`src/rtl/seg_disp_pkg.sv`:
```
// Shared definitions for the 7-segment display blocks: segment width,
// common glyph patterns (active-high, bit order gfedcba) and a helper
// that extracts one digit's pattern from a packed multi-digit vector.
package seg_disp_pkg;

    localparam int SEG_W      = 7;
    localparam int MAX_DIGITS = 8;

    typedef logic [SEG_W-1:0] seg_t;

    localparam seg_t SEG_BLANK  = 7'h00;

    localparam seg_t GLYPH_0    = 7'h3F;
    localparam seg_t GLYPH_1    = 7'h06;
    localparam seg_t GLYPH_2    = 7'h5B;
    localparam seg_t GLYPH_3    = 7'h4F;
    localparam seg_t GLYPH_4    = 7'h66;
    localparam seg_t GLYPH_5    = 7'h6D;
    localparam seg_t GLYPH_6    = 7'h7D;
    localparam seg_t GLYPH_7    = 7'h07;
    localparam seg_t GLYPH_8    = 7'h7F;
    localparam seg_t GLYPH_9    = 7'h6F;
    localparam seg_t GLYPH_H    = 7'h76;
    localparam seg_t GLYPH_O    = 7'h3F;
    localparam seg_t GLYPH_L    = 7'h38;
    localparam seg_t GLYPH_A    = 7'h77;
    localparam seg_t GLYPH_DASH = 7'h40;

    // Callers zero-extend their digit vector to MAX_DIGITS digits so one
    // function serves every bank width; k must be below MAX_DIGITS.
    function automatic seg_t digit_slice(input logic [SEG_W*MAX_DIGITS-1:0] vec,
                                         input int k);
        return vec[SEG_W*k +: SEG_W];
    endfunction

endpackage

```
`src/rtl/clk_en_divider.sv`:
```
// Clock-enable divider: counts 0..DIV-1 in the clk domain and raises a
// one-cycle tick on the terminal count. hold parks the count at zero.
module clk_en_divider #(
    parameter int DIV = 1350,
    localparam int CNT_W = (DIV > 1) ? $clog2(DIV) : 1
) (
    input  logic             clk,
    input  logic             rst_n,
    input  logic             hold,
    output logic             tick,
    output logic [CNT_W-1:0] count
);

    localparam logic [CNT_W-1:0] LAST = CNT_W'(DIV - 1);

    // Wrapping counter, parked at zero while held
    always_ff @(posedge clk or negedge rst_n) begin
        if (!rst_n) begin
            count <= '0;
        end else if (hold || count == LAST) begin
            count <= '0;
        end else begin
            count <= count + 1'b1;
        end
    end

    assign tick = !hold && (count == LAST);

endmodule

```
`src/rtl/seg_scan_mux.sv`:
```
// Time-multiplexed common-anode 7-segment driver. Scans N_DIGITS digits
// leftmost first, one CLK_DIV-cycle slot each with DEAD_CYC dark cycles at
// the slot start. Display data is double-buffered and only swapped at the
// frame boundary, so a frame never mixes old and new digits.
module seg_scan_mux
    import seg_disp_pkg::*;
#(
    parameter int N_DIGITS     = 4,
    parameter int CLK_DIV      = 1350,
    parameter int DEAD_CYC     = 2,
    parameter int BRIGHT_W     = 4,
    parameter int BLINK_FRAMES = 64
) (
    input  logic                      clk,
    input  logic                      rst_n,
    input  logic                      enable,
    input  logic [SEG_W*N_DIGITS-1:0] digits_in,
    input  logic                      load,
    input  logic [N_DIGITS-1:0]       blank_mask,
    input  logic [N_DIGITS-1:0]       blink_mask,
    input  logic [BRIGHT_W-1:0]       brightness,
    output logic [SEG_W-1:0]          seg_out,
    output logic [N_DIGITS-1:0]       an_out,
    output logic                      frame_done
);

    localparam int IDX_W = $clog2(N_DIGITS);
    localparam int DIV_W = (CLK_DIV > 1) ? $clog2(CLK_DIV) : 1;
    localparam int BLK_W = (BLINK_FRAMES > 1) ? $clog2(BLINK_FRAMES) : 1;

    localparam logic [IDX_W-1:0] IDX_LAST   = IDX_W'(N_DIGITS - 1);
    localparam logic [DIV_W-1:0] DEAD_END   = DIV_W'(DEAD_CYC);
    localparam logic [BLK_W-1:0] BLINK_LAST = BLK_W'(BLINK_FRAMES - 1);

    logic                            tick;
    logic [DIV_W-1:0]                div_cnt;
    logic [IDX_W-1:0]                idx;
    logic [BRIGHT_W-1:0]             pwm_cnt;
    logic [SEG_W*N_DIGITS-1:0]       pending;
    logic [SEG_W*N_DIGITS-1:0]       active;
    logic [BLK_W-1:0]                blink_cnt;
    logic                            blink_phase;
    logic                            boundary;
    logic                            pwm_on;
    logic                            lit;
    logic [SEG_W*MAX_DIGITS-1:0]     active_ext;
    logic [N_DIGITS-1:0]             an_next;
    logic [SEG_W-1:0]                seg_next;

    clk_en_divider #(
        .DIV (CLK_DIV)
    ) u_slot_div (
        .clk   (clk),
        .rst_n (rst_n),
        .hold  (!enable),
        .tick  (tick),
        .count (div_cnt)
    );

    assign boundary = enable && tick && (idx == '0);

    // Digit index walks leftmost to rightmost; parked on the leftmost while disabled
    always_ff @(posedge clk or negedge rst_n) begin
        if (!rst_n) begin
            idx <= IDX_LAST;
        end else if (!enable) begin
            idx <= IDX_LAST;
        end else if (tick) begin
            idx <= (idx == '0) ? IDX_LAST : idx - 1'b1;
        end
    end

    // Double buffer: loads land in pending, active swaps only at the frame boundary
    always_ff @(posedge clk or negedge rst_n) begin
        if (!rst_n) begin
            pending <= '0;
            active  <= '0;
        end else begin
            if (load) begin
                pending <= digits_in;
            end
            if (boundary) begin
                active <= load ? digits_in : pending;
            end
        end
    end

    // Blink phase flips every BLINK_FRAMES frame boundaries
    always_ff @(posedge clk or negedge rst_n) begin
        if (!rst_n) begin
            blink_cnt   <= '0;
            blink_phase <= 1'b0;
        end else if (!enable) begin
            blink_cnt   <= '0;
            blink_phase <= 1'b0;
        end else if (boundary) begin
            if (blink_cnt == BLINK_LAST) begin
                blink_cnt   <= '0;
                blink_phase <= !blink_phase;
            end else begin
                blink_cnt <= blink_cnt + 1'b1;
            end
        end
    end

    // Free-running PWM phase counter for brightness
    always_ff @(posedge clk or negedge rst_n) begin
        if (!rst_n) begin
            pwm_cnt <= '0;
        end else begin
            pwm_cnt <= pwm_cnt + 1'b1;
        end
    end

    // Decide whether the current digit is lit and what the pins should show next
    always_comb begin
        active_ext                      = '0;
        active_ext[SEG_W*N_DIGITS-1:0]  = active;
        pwm_on   = (&brightness) || (pwm_cnt < brightness);
        lit      = enable && (div_cnt >= DEAD_END) && pwm_on &&
                   !blank_mask[idx] && !(blink_mask[idx] && blink_phase);
        an_next  = '1;
        seg_next = SEG_BLANK;
        if (lit) begin
            an_next[idx] = 1'b0;
            seg_next     = digit_slice(active_ext, int'(idx));
        end
    end

    // Registered pin drive and frame strobe
    always_ff @(posedge clk or negedge rst_n) begin
        if (!rst_n) begin
            an_out     <= '1;
            seg_out    <= SEG_BLANK;
            frame_done <= 1'b0;
        end else begin
            an_out     <= an_next;
            seg_out    <= seg_next;
            frame_done <= boundary;
        end
    end

endmodule

```
`config.mk`:
```
export PLATFORM = asap7
export DESIGN_NAME = seg_scan_mux
export DESIGN_NICKNAME = d
export VERILOG_FILES = /design/src/rtl/seg_disp_pkg.sv /design/src/rtl/clk_en_divider.sv /design/src/rtl/seg_scan_mux.sv
export SDC_FILE = /design/constraint.sdc
export NUM_CORES = 1
export LEC_CHECK = 0
export BUFFER_PORTS_ARGS = -buffer_cell BUFx2_ASAP7_75t_R
export CORE_ASPECT_RATIO = 0.7
export CORE_MARGIN = 0.75
export CORE_UTILIZATION = 59
export CORNER = BC
export DETAILED_ROUTE_END_ITERATION = 10
export GPL_TIMING_DRIVEN = 0
export PLACE_DENSITY = 0.8
export RECOVER_POWER = 100
export REMOVE_ABC_BUFFERS = 1
export SYNTH_ARGS = -nofsm -noshare
export SYNTH_HDL_FRONTEND = slang
export SYNTH_SLANG_ARGS = --single-unit
```
`constraint.sdc`:
```
# times in ps, capacitances in fF
create_clock -name clk -period 280 [get_ports clk]
set_clock_uncertainty 5 [all_clocks]
set_input_delay 42 -clock clk [delete_from_list [all_inputs] [get_ports clk]]
set_output_delay 42 -clock clk [all_outputs]
set_load 5 [all_outputs]
```
==> flow_metrics.env <==
export IMPL_outcome="finished with violations"
export IMPL_failed_checks="negative hold slack"
export IMPL_end_kind="flop"
export IMPL_stdcell_count=619
export IMPL_slew_viol_final=0
export IMPL_core_area_um2=103
export IMPL_rows=31
export IMPL_critPathKind="reg -> reg"
export IMPL_clk_pin_slew_worst_paths_ps=21
export IMPL_syn_area_um2=62.6
export IMPL_synth_area_top_cells="DFFASRHQNx1 56%, NAND2x1 7.0%, OA21x2 6.0%"
export IMPL_netlist_area_leader_share_pct=55.7
export IMPL_powerDensity_mw_per_mm2=11400
export IMPL_port_buffers=55
export IMPL_setup_ws_ps=0.193
export IMPL_place_inst=574
export IMPL_synth_top_area_cell="DFFASRHQNx1"
export IMPL_multiInputGateArea_um2=24.0
export IMPL_htree_levels=3
export IMPL_dieArea_um2=140
export IMPL_worstMarginPinSlew_ps=128
export IMPL_peakVddDrop_mv=4.53
export IMPL_dr_pass1_iters=4
export IMPL_clk_path_buf_depth=2
export IMPL_clock_sinks=92
export IMPL_path_max_fanout=41
export IMPL_holdWs_ps=-2.74
export IMPL_required_ps=310
export IMPL_detail_route_antenna_nets=0
export IMPL_reg2reg_setup_slack_ps=0.2
export IMPL_drc=0
export IMPL_finalWirelength_um=1050
export IMPL_vias=4085
export IMPL_timing_final_crit_share_pct=99.9
export IMPL_cap_violations=0
export IMPL_diodes=0
export IMPL_yosys_warnings=1
export IMPL_grt_pass1_vias=3631
export IMPL_m4RoutedLength_um=120
export IMPL_hold_path_class="in -> async"
export IMPL_yosys_cell_types_count=30
export IMPL_start_util_pct=61.0
export IMPL_total_power_mw=0.850
export IMPL_dpl_hpwl_um=667
export IMPL_grt_util_all_layers_pct=9.53
export IMPL_grt_max_degree=93
export IMPL_ys_seq_elements=92
export IMPL_wl_m2_um=395
export IMPL_wl_per_cell_um=1.70
export IMPL_drt_initial_drc_count=136
export IMPL_final_hold_viol_count=3
export IMPL_pre_cts_slack_ps=-132
export IMPL_arrival_ps=310
export IMPL_min_period_ps=280
export IMPL_setup_viol=0
export IMPL_cp_start_kind="flop"
export IMPL_slew_headroom_pct=60.0
export IMPL_die_y_um=10.1
export IMPL_rsz0062_at_grt="false"
export IMPL_fillerInstances=539
export IMPL_area_growth_pct=19.1
export IMPL_cts_root_buffer="BUFx4"
export IMPL_drive_gt1_share_pct=39.5
export IMPL_mostFrequentLayoutCells="92 x DFFASRHQNx1, 92 x TIEHIx1, 81 x BUFx2, 50 x NAND2x1, 37 x OA21x2"
export IMPL_netlist_instances=385
export IMPL_globalRoute_totalOverflow=0
export IMPL_avgSynthCellArea_um2=0.163
export IMPL_routed_wl_m3_um=502
export IMPL_clock_latency_ps=48
export IMPL_yosysSeqAreaShare_pct=55.7
export IMPL_tritoncts="built"
export IMPL_max_freq_mhz=3570
export IMPL_io_pins=56
export IMPL_cts_buffers=9
export IMPL_gp_congestion=0.544
export IMPL_grt_pass1_wl_um=1700
export IMPL_ff_latch_area_um2=34.9
export IMPL_dieWidth_um=13.8
export IMPL_power_leakage_nw=35.7
export IMPL_viasPerCell=6.60
export IMPL_nNetsFinal=596
[cells by family (layout without fill, tap and decap cells)]
kind of cell           Yosys count  in the layout  share of synthesized area, %
XOR/XNOR                         9              9                          2.31
AND/OR/NAND/NOR                131            131                          19.3
flip-flops                      92             92                          55.7
other                            1             92                        0.0699
AO/OA/AOI/OAI                   98             98                          16.7
buffers and inverters           54            135                          5.89
[report_power, final]
group / internal [mW] / total [mW] / switching [mW]
clock: 0.150 / 0.320 / 0.170
sequential: 0.395 / 0.409 / 0.0141
combinational: 0.0573 / 0.121 / 0.0634
total: 0.602 / 0.850 / 0.247
[per-stage QoR]
stage | area [um^2] | setup TNS (ps) | util [%] | hold slack (ps)
final | 74.6 | 0 | 72.7 | -2.74
after global routing | 74.6 | 0 | 72.7 | -3.02
after CTS | 73.2 | 0 | 71.3 | 0.468
after detailed placement | 70.7 | -4347 | 68.9 | 39.4
after global placement | 70.2 | -4236 | 68.4 | 38.9
after floorplan | 64.4 | -2303 | - | 11.2
[layout make-up]
cell class | count | area share (%)
sequential | 92 | 46.8
multi-input combinational | 238 | 32.1
timing repair buffer | 86 | 8.62
tie | 92 | 5.40
tap | 62 | 2.42
clock buffer | 12 | 2.09
inverter | 33 | 2.09
clock inverter | 4 | 0.469
[per-layer routing]
layer / GRT usage [%] / vias to the layer above / part of all wire [%]
M3: 18.1 / 258 / 48
M7: 0 / - / 0
M1: - / 1514 / -
M2: 23.5 / 2272 / 38
M5: 2.30 / 0 / 3.2
M6: 0 / 0 / 0
M4: 3.14 / 41 / 11
[cells in the mapped netlist (all sizes together)]
cell and instances:
AND2 21, AND3 14, AND4 2, AO21 31
AO221 1, AOI21 1, AOI211 1, BUF 21
DFFASRHQN 92, INV 33, NAND2 50, NAND3 5
NOR2 16, OA21 37, OA211 18, OA22 1
OAI21 8, OR2 4, OR3 13, OR4 5
OR5 1, TIEHI 1, XNOR2 1, XOR2 8
[repair_timing]
action | in CTS | in global routing
endpoints found under the hold margin | 0 | 20
hold buffers | 0 | 20
pin swaps | 0 | 0
endpoints found under the setup margin | 48 | 18
resized for setup | 4 | 0
setup buffers | 4 | 3
[critical path, stage by stage (launching register included)]
cell and delay (ps):
DFFASRHQNx1 50, OR4x1 32, OR4x1 46, OR3x4 52, INVx8 22, AND2x2 24
AO21x2 12
[state kept, by name (all words and copies together) (netlist names)]
signal and count:
active 28, seg_out 7, pwm_cnt 4, idx 2, u_slot_div.count 11, blink_cnt 6
an_out 4, pending 28, blink_phase 1, frame_done 1
[final timing paths]
kind,start,end,cells after the start
max,u_slot_div.count[2],active[12],6
min,rst_n,pwm_cnt[0],1
max reg2reg,u_slot_div.count[2],active[12],6
min reg2reg,pending[23],pending[23],2
max in group asynchronous,rst_n,an_out[3],2
min in group clk,digits_in[27],pending[27],2
(Power assumes the default switching activity.)
